## config.mk

```make
export PLATFORM = ihp-sg13g2
export DESIGN_NAME = fetch_stage
export DESIGN_NICKNAME = d
export VERILOG_FILES = /design/src/rtl/pipeline_pkg.sv /design/src/rtl/if_id_reg.sv /design/src/rtl/fetch_stage.sv
export SDC_FILE = /design/constraint.sdc
export NUM_CORES = 1
export LEC_CHECK = 0
export BUFFER_PORTS_ARGS = -buffer_cell sg13g2_buf_2
export CORE_AREA = 35 35 242 245
export CTS_CLUSTER_DIAMETER = 150
export DETAILED_ROUTE_END_ITERATION = 8
export DIE_AREA = 0 0 277 280
export PLACE_DENSITY = 0.56
export SYNTH_ARGS = -nofsm -noshare
export SYNTH_HDL_FRONTEND = slang
export SYNTH_SLANG_ARGS = --single-unit
```

## constraint.sdc

```tcl
create_clock -name clk -period 3.25 [get_ports clk]
set_input_delay 0.1625 -clock clk [delete_from_list [all_inputs] [get_ports clk]]
set_output_delay 0.1625 -clock clk [all_outputs]
set_load 0.02 [all_outputs]
```

## src/rtl/pipeline_pkg.sv

```systemverilog
// Shared pipeline definitions: bubble encoding, reset PC, fetch FSM encoding
// and IF/ID field widths used by fetch and decode.
package pipeline_pkg;

  localparam logic [31:0] NOP_INSTR     = 32'h0000_0013;
  localparam logic [31:0] RESET_PC      = 32'h0000_0000;
  localparam int          IF_ID_PC_W    = 32;
  localparam int          IF_ID_INSTR_W = 32;

  typedef enum logic {
    ST_RUN  = 1'b0,
    ST_HALT = 1'b1
  } fetch_state_e;

endpackage

```

## src/rtl/if_id_reg.sv

```systemverilog
// Pipeline register carrying {pc, instr, valid}; bubble beats hold beats load.
// A bubble clears the PC and loads the NOP encoding with valid deasserted.
module if_id_reg
  import pipeline_pkg::*;
#(
  parameter int                 PC_W    = IF_ID_PC_W,
  parameter int                 INSTR_W = IF_ID_INSTR_W,
  parameter logic [INSTR_W-1:0] NOP     = INSTR_W'(NOP_INSTR)
) (
  input  logic               clk,
  input  logic               rst,
  input  logic               bubble_i,
  input  logic               hold_i,
  input  logic [PC_W-1:0]    pc_i,
  input  logic [INSTR_W-1:0] instr_i,
  output logic [PC_W-1:0]    pc_o,
  output logic [INSTR_W-1:0] instr_o,
  output logic               valid_o
);

  logic [PC_W-1:0]    pc_q, pc_d;
  logic [INSTR_W-1:0] instr_q, instr_d;
  logic               valid_q, valid_d;

  always_comb begin
    pc_d    = pc_i;
    instr_d = instr_i;
    valid_d = 1'b1;
    if (bubble_i) begin
      pc_d    = '0;
      instr_d = NOP;
      valid_d = 1'b0;
    end else if (hold_i) begin
      pc_d    = pc_q;
      instr_d = instr_q;
      valid_d = valid_q;
    end
  end

  always_ff @(posedge clk) begin
    if (rst) begin
      pc_q    <= '0;
      instr_q <= NOP;
      valid_q <= 1'b0;
    end else begin
      pc_q    <= pc_d;
      instr_q <= instr_d;
      valid_q <= valid_d;
    end
  end

  assign pc_o    = pc_q;
  assign instr_o = instr_q;
  assign valid_o = valid_q;

endmodule

```

## src/rtl/fetch_stage.sv

```systemverilog
// Instruction-fetch stage: owns the PC, addresses the combinational ROM and
// fills IF/ID; a zero ROM word marks end of program and freezes fetch.
module fetch_stage
  import pipeline_pkg::*;
#(
  parameter int                    ADDR_WIDTH = 8,
  parameter int                    DATA_WIDTH = 32,
  parameter logic [31:0]           RESET_PC   = pipeline_pkg::RESET_PC,
  parameter logic [DATA_WIDTH-1:0] NOP_INSTR  = DATA_WIDTH'(pipeline_pkg::NOP_INSTR)
) (
  input  logic                  clk,
  input  logic                  rst,
  input  logic                  stall_i,
  input  logic                  flush_i,
  input  logic                  branch_taken_i,
  input  logic [31:0]           branch_target_i,
  output logic [ADDR_WIDTH-1:0] rom_addr_o,
  input  logic [DATA_WIDTH-1:0] rom_data_i,
  output logic [31:0]           if_id_pc_o,
  output logic [DATA_WIDTH-1:0] if_id_instr_o,
  output logic                  if_id_valid_o,
  output logic                  halt_o,
  output logic [31:0]           fetch_count_o
);

  logic [31:0]  pc_q, pc_d;
  logic [31:0]  count_q, count_d;
  fetch_state_e state_q, state_d;
  logic         bubble, hold;

  always_comb begin
    pc_d    = pc_q;
    count_d = count_q;
    state_d = state_q;
    bubble  = 1'b0;
    hold    = 1'b0;
    if (branch_taken_i) begin
      // Low bits are silently dropped; misaligned targets are not an error.
      pc_d    = branch_target_i & ~32'h3;
      state_d = ST_RUN;
      bubble  = 1'b1;
    end else if (flush_i) begin
      bubble = 1'b1;
      if (!stall_i) pc_d = pc_q + 32'd4;
    end else if (stall_i) begin
      hold = 1'b1;
    end else if (state_q == ST_HALT) begin
      bubble = 1'b1;
    end else if (rom_data_i != '0) begin
      pc_d    = pc_q + 32'd4;
      count_d = count_q + 32'd1;
    end else begin
      bubble  = 1'b1;
      state_d = ST_HALT;
    end
  end

  always_ff @(posedge clk) begin
    if (rst) begin
      pc_q    <= RESET_PC;
      count_q <= '0;
      state_q <= ST_RUN;
    end else begin
      pc_q    <= pc_d;
      count_q <= count_d;
      state_q <= state_d;
    end
  end

  if_id_reg #(
    .PC_W    (32),
    .INSTR_W (DATA_WIDTH),
    .NOP     (NOP_INSTR)
  ) u_if_id (
    .clk      (clk),
    .rst      (rst),
    .bubble_i (bubble),
    .hold_i   (hold),
    .pc_i     (pc_q),
    .instr_i  (rom_data_i),
    .pc_o     (if_id_pc_o),
    .instr_o  (if_id_instr_o),
    .valid_o  (if_id_valid_o)
  );

  // Upper PC bits are ignored, so the ROM aliases across the address space.
  assign rom_addr_o    = pc_q[ADDR_WIDTH+1:2];
  assign halt_o        = (state_q == ST_HALT);
  assign fetch_count_o = count_q;

endmodule

```

## ihp-sg13g2_excerpts/config.mk

```make
# Excerpt of ihp-sg13g2/config.mk
# The design's config.mk overrides what is set with ?=.
export DONT_USE_CELLS += \
sg13g2_lgcp_1 \
sg13g2_sighold \
sg13g2_slgcp_1 \
sg13g2_dfrbp_2
export IO_PLACER_V ?= Metal2
export IO_PLACER_H ?= Metal3
export MIN_ROUTING_LAYER    ?= Metal2
export MAX_ROUTING_LAYER    ?= Metal5
```

## ihp-sg13g2_excerpts/tech.lef

```lef
# Excerpt of ihp-sg13g2/lef/sg13g2_tech.lef
LAYER Metal2
  TYPE ROUTING ;
  DIRECTION VERTICAL ;
  PITCH 0.48 ;
  WIDTH 0.20 ;
END Metal2
LAYER Metal3
  TYPE ROUTING ;
  DIRECTION HORIZONTAL ;
  PITCH 0.42 ;
  WIDTH 0.20 ;
END Metal3
LAYER Metal4
  TYPE ROUTING ;
  DIRECTION VERTICAL ;
  PITCH 0.48 ;
  WIDTH 0.20 ;
END Metal4
LAYER Metal5
  TYPE ROUTING ;
  DIRECTION HORIZONTAL ;
  PITCH 0.42 ;
  WIDTH 0.20 ;
END Metal5
# Excerpt of ihp-sg13g2/lef/sg13g2_stdcell.lef
SITE CoreSite
  CLASS CORE ;
  SIZE 0.48 BY 3.78 ;
END CoreSite
```

## ihp-sg13g2_excerpts/setRC.tcl

```tcl
# Excerpt of ihp-sg13g2/setRC.tcl
# Resistance in kohm and capacitance in pF, per um of wire. Final timing uses extracted values instead.
set_layer_rc -layer Metal2 -resistance 2.53519E-03 -capacitance 1.69121E-04
set_layer_rc -layer Metal3 -resistance 1.54329E-03 -capacitance 1.82832E-04
set_layer_rc -layer Metal4 -resistance 6.31424E-04 -capacitance 1.66454E-04
set_layer_rc -layer Metal5 -resistance 6.84051E-04 -capacitance 8.57431E-05
set_wire_rc -signal -resistance 2.07259E-03 -capacitance 1.73072E-04
set_wire_rc -clock -resistance 2.48603E-03 -capacitance 1.44812E-04
```

## ihp-sg13g2_excerpts/cells.lib

```liberty
/* An excerpt, not the whole library; the values are those that the flow read. Cells: for some kinds
   of gate, the type with the most total area after synthesis (run 1). It also covers part of the
   worst setup path after layout (run 1). Delay tables are given for some arcs of that path.
   Everything else is left out. */
/* ihp-sg13g2/lib/sg13g2_stdcell_typ_1p20V_25C.lib */
library (sg13g2_stdcell_typ_1p20V_25C) {
  delay_model : table_lookup;
  capacitive_load_unit (1,pf);
  leakage_power_unit : "1pW";
  time_unit : "1ns";
  voltage_unit : "1V";
  nom_temperature : 25;
  nom_voltage : 1.2;
  operating_conditions (sg13g2_stdcell_typ_1p20V_25C) {
    process : 1;
    temperature : 25;
    voltage : 1.2;
  }
  lu_table_template (TIMING_DELAY_7x7ds1) {
    variable_1 : input_net_transition;
    variable_2 : total_output_net_capacitance;
  }
  cell (sg13g2_a21oi_1) {
    area : 9.072;
    cell_leakage_power : 114.477;
    pin (Y) {
      direction : "output";
      function : "!((A1*A2)+B1)";
    }
    pin (A1) {
      direction : "input";
      capacitance : 0.00301392;
      rise_capacitance : 0.00298592;
      fall_capacitance : 0.00304192;
    }
    pin (A2) {
      direction : "input";
      capacitance : 0.00304949;
      rise_capacitance : 0.00309582;
      fall_capacitance : 0.00300316;
    }
    pin (B1) {
      direction : "input";
      capacitance : 0.00287829;
      rise_capacitance : 0.0029488;
      fall_capacitance : 0.00280779;
    }
  }
  cell (sg13g2_dfrbpq_1) {
    area : 48.9888;
    cell_leakage_power : 510.516;
    pin (Q) {
      direction : "output";
      function : "IQ";
    }
    pin (CLK) {
      direction : "input";
      capacitance : 0.00276968;
      rise_capacitance : 0.00296935;
      fall_capacitance : 0.00253673;
    }
    pin (D) {
      direction : "input";
      capacitance : 0.00141962;
      rise_capacitance : 0.00140953;
      fall_capacitance : 0.00142972;
    }
    pin (RESET_B) {
      direction : "input";
      capacitance : 0.00508666;
      rise_capacitance : 0.00509659;
      fall_capacitance : 0.00507838;
    }
    ff (IQ,IQN) {
      clear : "RESET_B'";
      clocked_on : "CLK";
      next_state : "D";
    }
  }
  cell (sg13g2_nand2_1) {
    area : 7.2576;
    cell_leakage_power : 81.2456;
    pin (Y) {
      direction : "output";
      function : "!(A*B)";
    }
    pin (A) {
      direction : "input";
      capacitance : 0.00288593;
      rise_capacitance : 0.00292764;
      fall_capacitance : 0.00284422;
    }
    pin (B) {
      direction : "input";
      capacitance : 0.00297812;
      rise_capacitance : 0.00309603;
      fall_capacitance : 0.0028602;
    }
  }
  cell (sg13g2_nand4_1) {
    area : 10.8864;
    pin (Y) {
      direction : "output";
      function : "!(A*B*C*D)";
      timing () {
        related_pin : "A";
        timing_sense : negative_unate;
        timing_type : combinational;
        cell_fall (TIMING_DELAY_7x7ds1) {
          index_1 ("0.0186, 0.0966, 0.174, 0.3294, 0.6408, 1.263, 2.5074");
          index_2 ("0.001, 0.0234, 0.039, 0.0648, 0.108, 0.18, 0.3");
          values ( \
            "0.0571422, 0.23621, 0.358715, 0.560983, 0.899797, 1.46363, 2.40448", \
            "0.0832838, 0.269501, 0.392465, 0.595222, 0.934148, 1.49842, 2.43911", \
            "0.101703, 0.302745, 0.426483, 0.629321, 0.968394, 1.53301, 2.47339", \
            "0.128065, 0.362824, 0.492718, 0.69756, 1.03638, 1.60097, 2.54196", \
            "0.166688, 0.458366, 0.607765, 0.829731, 1.17673, 1.74079, 2.68016", \
            "0.222943, 0.598115, 0.783269, 1.04512, 1.43144, 2.02012, 2.9652", \
            "0.306275, 0.798252, 1.03454, 1.36326, 1.83016, 2.50546, 3.51282" \
          );
        }
      }
    }
    pin (A) {
      direction : "input";
      capacitance : 0.00287103;
      rise_capacitance : 0.00290247;
      fall_capacitance : 0.00283958;
    }
    pin (B) {
      direction : "input";
      capacitance : 0.00301034;
      rise_capacitance : 0.00310698;
      fall_capacitance : 0.00291369;
    }
    pin (C) {
      direction : "input";
      capacitance : 0.00302907;
      rise_capacitance : 0.00313842;
      fall_capacitance : 0.00291972;
    }
    pin (D) {
      direction : "input";
      capacitance : 0.00299934;
      rise_capacitance : 0.00312127;
      fall_capacitance : 0.00287742;
    }
  }
  cell (sg13g2_nor4_1) {
    area : 10.8864;
    cell_leakage_power : 99.7618;
    pin (Y) {
      direction : "output";
      function : "!(A+B+C+D)";
      timing () {
        related_pin : "A";
        timing_sense : negative_unate;
        timing_type : combinational;
        cell_rise (TIMING_DELAY_7x7ds1) {
          index_1 ("0.0186, 0.0966, 0.174, 0.3294, 0.6408, 1.263, 2.5074");
          index_2 ("0.001, 0.0234, 0.039, 0.0648, 0.108, 0.18, 0.3");
          values ( \
            "0.11587, 0.382602, 0.56597, 0.868755, 1.37557, 2.22015, 3.62772", \
            "0.141161, 0.408673, 0.592505, 0.895954, 1.40331, 2.24826, 3.6561", \
            "0.158012, 0.427982, 0.612178, 0.915749, 1.42368, 2.26837, 3.67606", \
            "0.18102, 0.462158, 0.646941, 0.950795, 1.46273, 2.30383, 3.71338", \
            "0.208862, 0.519243, 0.710474, 1.01744, 1.52613, 2.37165, 3.78028", \
            "0.236476, 0.607658, 0.814623, 1.13724, 1.65633, 2.50466, 3.91235", \
            "0.267911, 0.735866, 0.97832, 1.33281, 1.88841, 2.76148, 4.1777" \
          );
        }
      }
    }
    pin (A) {
      direction : "input";
      capacitance : 0.00298675;
      rise_capacitance : 0.0029524;
      fall_capacitance : 0.00302109;
    }
    pin (B) {
      direction : "input";
      capacitance : 0.003003;
      rise_capacitance : 0.00299387;
      fall_capacitance : 0.00301212;
    }
    pin (C) {
      direction : "input";
      capacitance : 0.00297233;
      rise_capacitance : 0.00298617;
      fall_capacitance : 0.00295848;
    }
    pin (D) {
      direction : "input";
      capacitance : 0.00283259;
      rise_capacitance : 0.00292446;
      fall_capacitance : 0.00274073;
    }
  }
}
```

Cells and area after synthesis (run 1), for the excerpt's cell types
- cells by type (cell ; number ; area (µm²)):
    dfrbpq_1 ; 126 ; 6172.6
    nand2_1 ; 144 ; 1045.1
    a21oi_1 ; 98 ; 889.1
    nor4_1 ; 43 ; 468.1
    nand4_1 ; 14 ; 152.4
    other types (25) ; 375 ; 3908.2
    total ; 800 ; 12635.5

Worst setup path after layout (run 1), arc by arc
Loads are pin plus wire capacitance. Wire resistance can move a delay away from a plain table lookup.
- path type: input-to-reg
- input arrival: 0.1625 ns
- arcs (cell ; arc ; edge in and out ; input wire delay (ns) ; input transition (ns) ; fanout ; load (pF) ; arc delay (ns) ; output arrival (ns)):
    dlygate4sd3_1 ; A to X ; fall to fall ; 0.0001 ; 0.0002 ; 1 ; 0.0055 ; 0.3643 ; 0.5269
    buf_2 ; A to X ; fall to fall ; 0.0001 ; 0.0437 ; 2 ; 0.0070 ; 0.0808 ; 0.6077
    nor4_1 ; A to Y ; fall to rise ; 0.0001 ; 0.0246 ; 1 ; 0.0144 ; 0.2777 ; 0.8855
    nand4_1 ; A to Y ; rise to fall ; 0.0003 ; 0.2888 ; 3 ; 0.0259 ; 0.3672 ; 1.2530
    o21ai_1 ; A1 to Y ; fall to rise ; 0.0010 ; 0.3310 ; 6 ; 0.0275 ; 0.3642 ; 1.6182
    buf_1 ; A to X ; rise to rise ; 0.0006 ; 0.3185 ; 8 ; 0.0335 ; 0.2283 ; 1.8472
    buf_1 ; A to X ; rise to rise ; 0.0005 ; 0.1433 ; 6 ; 0.0286 ; 0.1764 ; 2.0240
    buf_1 ; A to X ; rise to rise ; 0.0005 ; 0.1227 ; 8 ; 0.0337 ; 0.1849 ; 2.2094
    nor4_1 ; C to Y ; rise to fall ; 0.0009 ; 0.1433 ; 1 ; 0.0064 ; 0.0888 ; 2.2991
    mux2_1 ; S to X ; fall to rise ; 0.0000 ; 0.0561 ; 1 ; 0.0025 ; 0.1361 ; 2.4353
- data arrival time: 2.4353 ns
- required time: 3.4981 ns
- path slack: 1.0628 ns

==> results of run 1 <==
-- worst min path at each step --
stage | start | endpoint | slack, ps | cells after the start
after floorplan | branch_target_i[10] | pc_q[10] | 270 | 2
after global placement | u_if_id.valid_o | u_if_id.valid_o | 280 | 2
after detailed placement | u_if_id.pc_o[30] | u_if_id.pc_o[30] | 280 | 2
after CTS | branch_target_i[2] | pc_q[2] | 20 | 3
after global routing | branch_target_i[31] | pc_q[31] | 20 | 4
final | branch_target_i[2] | pc_q[2] | 40 | 3
-- logic make-up after synthesis --
group / after synthesis / synth area share, %
AND/OR/NAND/NOR: 421 / 30.8
other: 2 / 0.115
AO/OA/AOI/OAI: 122 / 8.92
multiplexers: 25 / 3.59
buffers and inverters: 104 / 7.70
flip-flops: 126 / 48.9
-- what timing repair did --
action,CTS,global route
setup buffers,0,0
endpoints found under the hold margin,56,1
hold buffers,56,1
-- placed cells by master (no fill, tap or decap) --
cell type | netlist | routed
a21o_1 | 4 | 4
a21oi_1 | 98 | 98
a221oi_1 | 1 | 1
and2_1 | 9 | 9
and3_1 | 7 | 7
and4_1 | 31 | 31
buf_1 | 46 | 75
buf_16 | 0 | 16
buf_2 | 9 | 171
buf_8 | 11 | 33
dfrbpq_1 | 126 | 126
dlygate4sd3_1 | 0 | 57
inv_1 | 28 | 30
mux2_1 | 25 | 25
nand2_1 | 144 | 144
nand2_2 | 2 | 2
nand2b_1 | 8 | 8
nand3_1 | 13 | 13
nand3b_1 | 6 | 6
nand4_1 | 14 | 14
nor2_1 | 57 | 57
nor2b_1 | 19 | 19
nor3_1 | 28 | 28
nor3_2 | 7 | 7
nor4_1 | 43 | 43
nor4_2 | 3 | 3
o21ai_1 | 19 | 19
or2_1 | 22 | 22
or3_1 | 8 | 8
tiehi | 1 | 126
tielo | 1 | 2
-- cells in the mapped netlist --
library cell    n
a21o_1          4
a21oi_1        98
a221oi_1        1
and2_1          9
and3_1          7
and4_1         31
buf_1          46
buf_2           9
buf_4          10
buf_8          11
dfrbpq_1      126
inv_1          28
mux2_1         25
nand2_1       144
nand2_2         2
nand2b_1        8
nand3_1        13
nand3b_1        6
nand4_1        14
nor2_1         57
nor2b_1        19
nor3_1         28
nor3_2          7
nor4_1         43
nor4_2          3
o21ai_1        19
or2_1          22
or3_1           8
tiehi           1
tielo           1
-- final cells by class --
cell class,instances,area [µm²]
Tie cell,128,929
Inverter,28,152
Clock buffer,49,1500
Sequential cell,126,6170
Timing Repair Buffer,303,3030
Multi-Input combinational cell,568,5480
Clock inverter,2,10.9
Fill cell,2700,25000
-- metrics by stage --
| step | utilization, % | power, mW | instance area [µm²] |
|---|---|---|---|
| 2_1_floorplan | - | 2.31 | 13500 |
| 3_3_place_gp | 35.1 | 2.39 | 14800 |
| 3_5_place_dp | 35.1 | 2.39 | 14800 |
| 4_1_cts | 40.9 | 4.51 | 17300 |
| 5_1_grt | 40.9 | 4.63 | 17300 |
| 6_report | 40.9 | 4.46 | 17300 |
-- worst register-to-register path, stage by stage, from the launching register on --
cell,delay (ps)
dfrbpq_1,220
and2_1,140
and4_1,270
nand4_1,330
buf_1,240
nor4_2,160
mux2_1,180
-- layer usage --
| metal | part of all wire, % | up-vias |
|---|---|---|
| Metal5 | 0 | - |
| Metal4 | 2.0 | 0 |
| Metal3 | 44 | 79 |
| Metal2 | 54 | 2856 |
| Metal1 | - | 3523 |
-- flip-flops by register name (all words and copies together) (netlist names) --
register,flops
fetch_count_o,32
halt_o,1
pc_q,30
u_if_id.instr_o,32
u_if_id.pc_o,30
u_if_id.valid_o,1
-- report_power, final --
group / switching, mW / internal, mW / total, mW
Sequential: 0.0257 / 2.15 / 2.17
Clock: 0.590 / 1.46 / 2.05
Combinational: 0.131 / 0.111 / 0.243
==> metrics, run 1 <==
cell with the largest stage delay on the worst path=nand4_1; Syn Inst Count=800; Final Wtd Congestion=0.513; crit path launch=rom_data_i[23]; Final period util=67.3%; H-tree levels=5; clk buf depth=3; Worst-path clk slew=20 ps; drt pass-1 iters=4; register area share after synthesis=48.9%; Pwr Density=258 nW/µm²; r2r worst-path depth=6; CP arrival=2440 ps; Die ar.=77,600 µm²; Inst Count DP=1,096; number of diodes=0; Hold Path Class=input pin to register; I/O pin cnt=175; Slew HR=84.8%; startpoint types=input pin; slowest stage delay, CP=370 ps; routing usage on Metal4=0.0443%; wl on Metal2=17.7 mm; core area=42,200 µm²; routed wl Metal4=664 µm; Slew @ Worst Pin=380 ps; syn avg cell area=15.8 µm²; Achievable Freq=0.457 GHz; TAP cells=0; maxcap violations=0; pin count of the biggest net entering global routing=17; Worst R2R Start=fetch_count_o[0]; CP Capture Point=fetch_count_o[12]; vias in the first global route=6,725; Setup WS pre-CTS=915 ps; remaining antenna violation count=0; global-route track usage on Metal3=8.77%; grt total ovfl=0; Final Max Slew Viols=0; Reg2Reg Setup Slack=1590 ps; die span in x=277 µm; Synth Cell Area=12,600 µm²; most used routing layer=Metal2; Detailed Place HPWL=26.2 mm; Leakage Power=1650 nW; Die Ht=280 µm; Root Buffer=buf_8; Critical Path RT=3500 ps; Top Family by Delay on Critical Path=buffers and inverters; Crit Path Class=input pin to register; yosys warns=1; row count=54; CP Max Fanout=8; final cell count without fillers=1,204; wirelength, routed=32.8 mm; total track usage=5.50%; Metal3 wire length=14.5 mm; total number of vias=6,458; status=finished with violations; Area Growth Syn to Fin=36.7%; total CTS buffers=49; post-synth top area share=48.9%; skew final=23.4 ps; drc violations=0; Initial Utilization=29.9%; final hold vios=0; Setup crit end kind=register; failing checks=max-fanout violations; Netlist cell types=30; cell count along the critical path=10; share of layout cells above drive strength 1=19.3%; CTS tree=done; max-fanout violation count=1; Via density=5.36; initial antenna violation count=0; setup_tns=0 ps; most used cell, CP=buf_1; worst path buffer plus inverter count=5; Cell Chain, Critical Path=dlygate4sd3_1 -> buf_2 -> nor4_1 -> nand4_1 -> o21ai_1 -> buf_1 -> buf_1 -> buf_1 -> nor4_1 -> mux2_1; post-synth top area cell=dfrbpq_1; setup ws final=1060 ps; Min Hold Slack=39.3 ps; Final #Nets=1,273; worst skew pair latency=380 ps; GR Util Metal2=13.7%; Final Setup Violations=0; clock sinks=126; first-pass GRT wire length=48.1 mm; flip-flop and latch count after synthesis=126; top cells by area, synth=dfrbpq_1, nand2_1, a21oi_1, nor4_1, mux2_1; worst r2r dst=fetch_count_o[31]; DR iter-0 viols=241; IO Port Bufs=170; unrepaired setup endpoints after global routing=no; WL/cell=27.2 µm; Worst VDD drop=9.50 mV; post_cts resized=0; Tmin final=2190 ps
Power figures use the tool's default switching activity.
==> run 2: changes to the inputs <==
--- a/config.mk
+++ b/config.mk
@@ -10,7 +10,7 @@
 export CTS_CLUSTER_DIAMETER = 150
 export DETAILED_ROUTE_END_ITERATION = 8
 export DIE_AREA = 0 0 277 280
-export PLACE_DENSITY = 0.56
+export PLACE_DENSITY = 0.58
 export SYNTH_ARGS = -nofsm -noshare
 export SYNTH_HDL_FRONTEND = slang
 export SYNTH_SLANG_ARGS = --single-unit
==> constraint.sdc (replaced) <==
create_clock -name clk -period 1.9 [get_ports clk]
set_input_delay 0.095 -clock clk [delete_from_list [all_inputs] [get_ports clk]]
set_output_delay 0.095 -clock clk [all_outputs]
set_load 0.02 [all_outputs]
==> metrics, run 2 (same netlist as run 1, synthesis figures left out) <==
Setup crit end kind=register; final hold vios=0; H-tree levels=5; max-fanout violation count=1; Hold Path Class=input pin to register; post_cts resized=0; Final Setup Violations=0; die span in x=277 µm; core area=42,200 µm²; Die Ht=280 µm; cell count along the critical path=11; setup_tns=0 ps; Crit Path Class=input pin to register; commonest non-fill, non-tap cell in the layout=buf_2; CP Capture Point=fetch_count_o[21]; I/O pin cnt=175; finished layout cell area=17,500 µm²; Worst-path clk slew=20 ps; unrepaired setup endpoints after global routing=no; drc violations=0; Slew HR=84.9%; Worst VDD drop=10.6 mV; Reg2Reg Setup Slack=280 ps; wirelength, routed=32.9 mm; Achievable Freq=0.580 GHz; number of diodes=0; most used cell, CP=buf_2; maxcap violations=0; vias in the first global route=6,734; fillers=2,599; Area Growth Syn to Fin=38.5%; total number of vias=6,545; worst path buffer plus inverter count=6; worst r2r dst=pc_q[23]; Final Util=41.4%; CTS tree=done; most frequent cells in the layout=buf_2, nand2_1, dfrbpq_1, tiehi, a21oi_1; Tmin final=1720 ps; Area after DPL=15,000 µm²; Setup WS pre-CTS=182 ps; Final Max Slew Viols=0; initial antenna violation count=0; Initial Utilization=29.9%; skew final=9.59 ps; Die ar.=77,600 µm²; total track usage=5.51%; Slew @ Worst Pin=379 ps; Hold Buf Count CTS=61; status=finished with violations; row count=54; CP arrival=1970 ps; CP Max Fanout=8; r2r worst-path depth=6; setup ws final=176 ps; WL/cell=26.9 µm; Via density=5.34; crit path launch=rom_data_i[26]; Pwr Density=438 nW/µm²; Leakage Power=1650 nW; Worst R2R Start=pc_q[5]; Top Family by Delay on Critical Path=buffers and inverters; share of layout cells above drive strength 1=19.4%; pin count of the biggest net entering global routing=17; remaining antenna violation count=0; Final period util=90.8%; Detailed Place HPWL=26.2 mm; setup repair bufs after CTS=0; final cell count without fillers=1,226; TAP cells=0; slowest stage delay, CP=360 ps; Critical Path RT=2150 ps; IO Port Bufs=170; DR iter-0 viols=234; total CTS buffers=49; clk buf depth=3; Inst Count DP=1,114; Final #Nets=1,295; Root Buffer=buf_8; startpoint types=input pin; worst skew pair latency=370 ps; drt pass-1 iters=4; grt total ovfl=0; first-pass GRT wire length=47.9 mm; cell with the largest stage delay on the worst path=dlygate4sd3_1; clock sinks=126; Cell Chain, Critical Path=dlygate4sd3_1 -> buf_2 -> nor4_1 -> nand4_1 -> buf_1 -> o21ai_1 -> buf_2 -> buf_1 -> buf_2 -> nor3_1 -> mux2_1; Final Wtd Congestion=0.515; failing checks=max-fanout violations
run 2: through the flow:
| step | hold slack (ps) | power [mW] |
|---|---|---|
| after global routing | 13.1 | 7.91 |
| after detailed placement | 280 | 4.09 |
| after floorplan | 198 | 3.94 |
| after CTS | 6.79 | 7.72 |
| after global placement | 268 | 4.08 |
| final | 15.9 | 7.66 |
run 2: cell type report:
class                      count  area (µm²)  share of cell area (%)
sequential                   126        6170                    35.3
multi-input combinational    568        5480                    31.3
timing repair buffer         325        3250                    18.6
clock buffer                  49        1500                    8.60
tie                          128         929                    5.31
inverter                      28         152                   0.871
clock inverter                 2        10.9                  0.0622
run 2: where the power goes:
part	total, mW	switching (mW)	internal (mW)
Clock	3.52	1.03	2.49
Sequential	3.71	0.0423	3.67
Combinational	0.427	0.229	0.197
run 2: worst min-delay path by stage:
stage | from | endpoint | slack [ps] | cells after the start
3_5_place_dp | branch_target_i[20] | pc_q[20] | 280 | 3
4_1_cts | branch_target_i[30] | pc_q[30] | 7 | 4
2_1_floorplan | branch_target_i[10] | pc_q[10] | 200 | 2
3_3_place_gp | branch_target_i[10] | pc_q[10] | 270 | 3
6_report | branch_target_i[30] | pc_q[30] | 20 | 4
5_1_grt | branch_target_i[31] | pc_q[31] | 10 | 4
run 2: worst reg2reg max path: cells and delay by family, from the launching register on:
kind | cells | stage delay [ps]
and+or+nand+nor | 4 | 890
AOI/OAI and AO/OA | 1 | 110
DFF | 1 | 260
buffers and inverters | 1 | 200
run 2: metal layers:
layer	routed length, µm	part of all wire [%]	global-route usage, %	vias to the layer above
Metal5	0	0	0	-
Metal4	510	1.5	0	0
Metal3	14300	43	8.82	75
Metal1	-	-	-	3578
Metal2	18200	55	13.7	2892
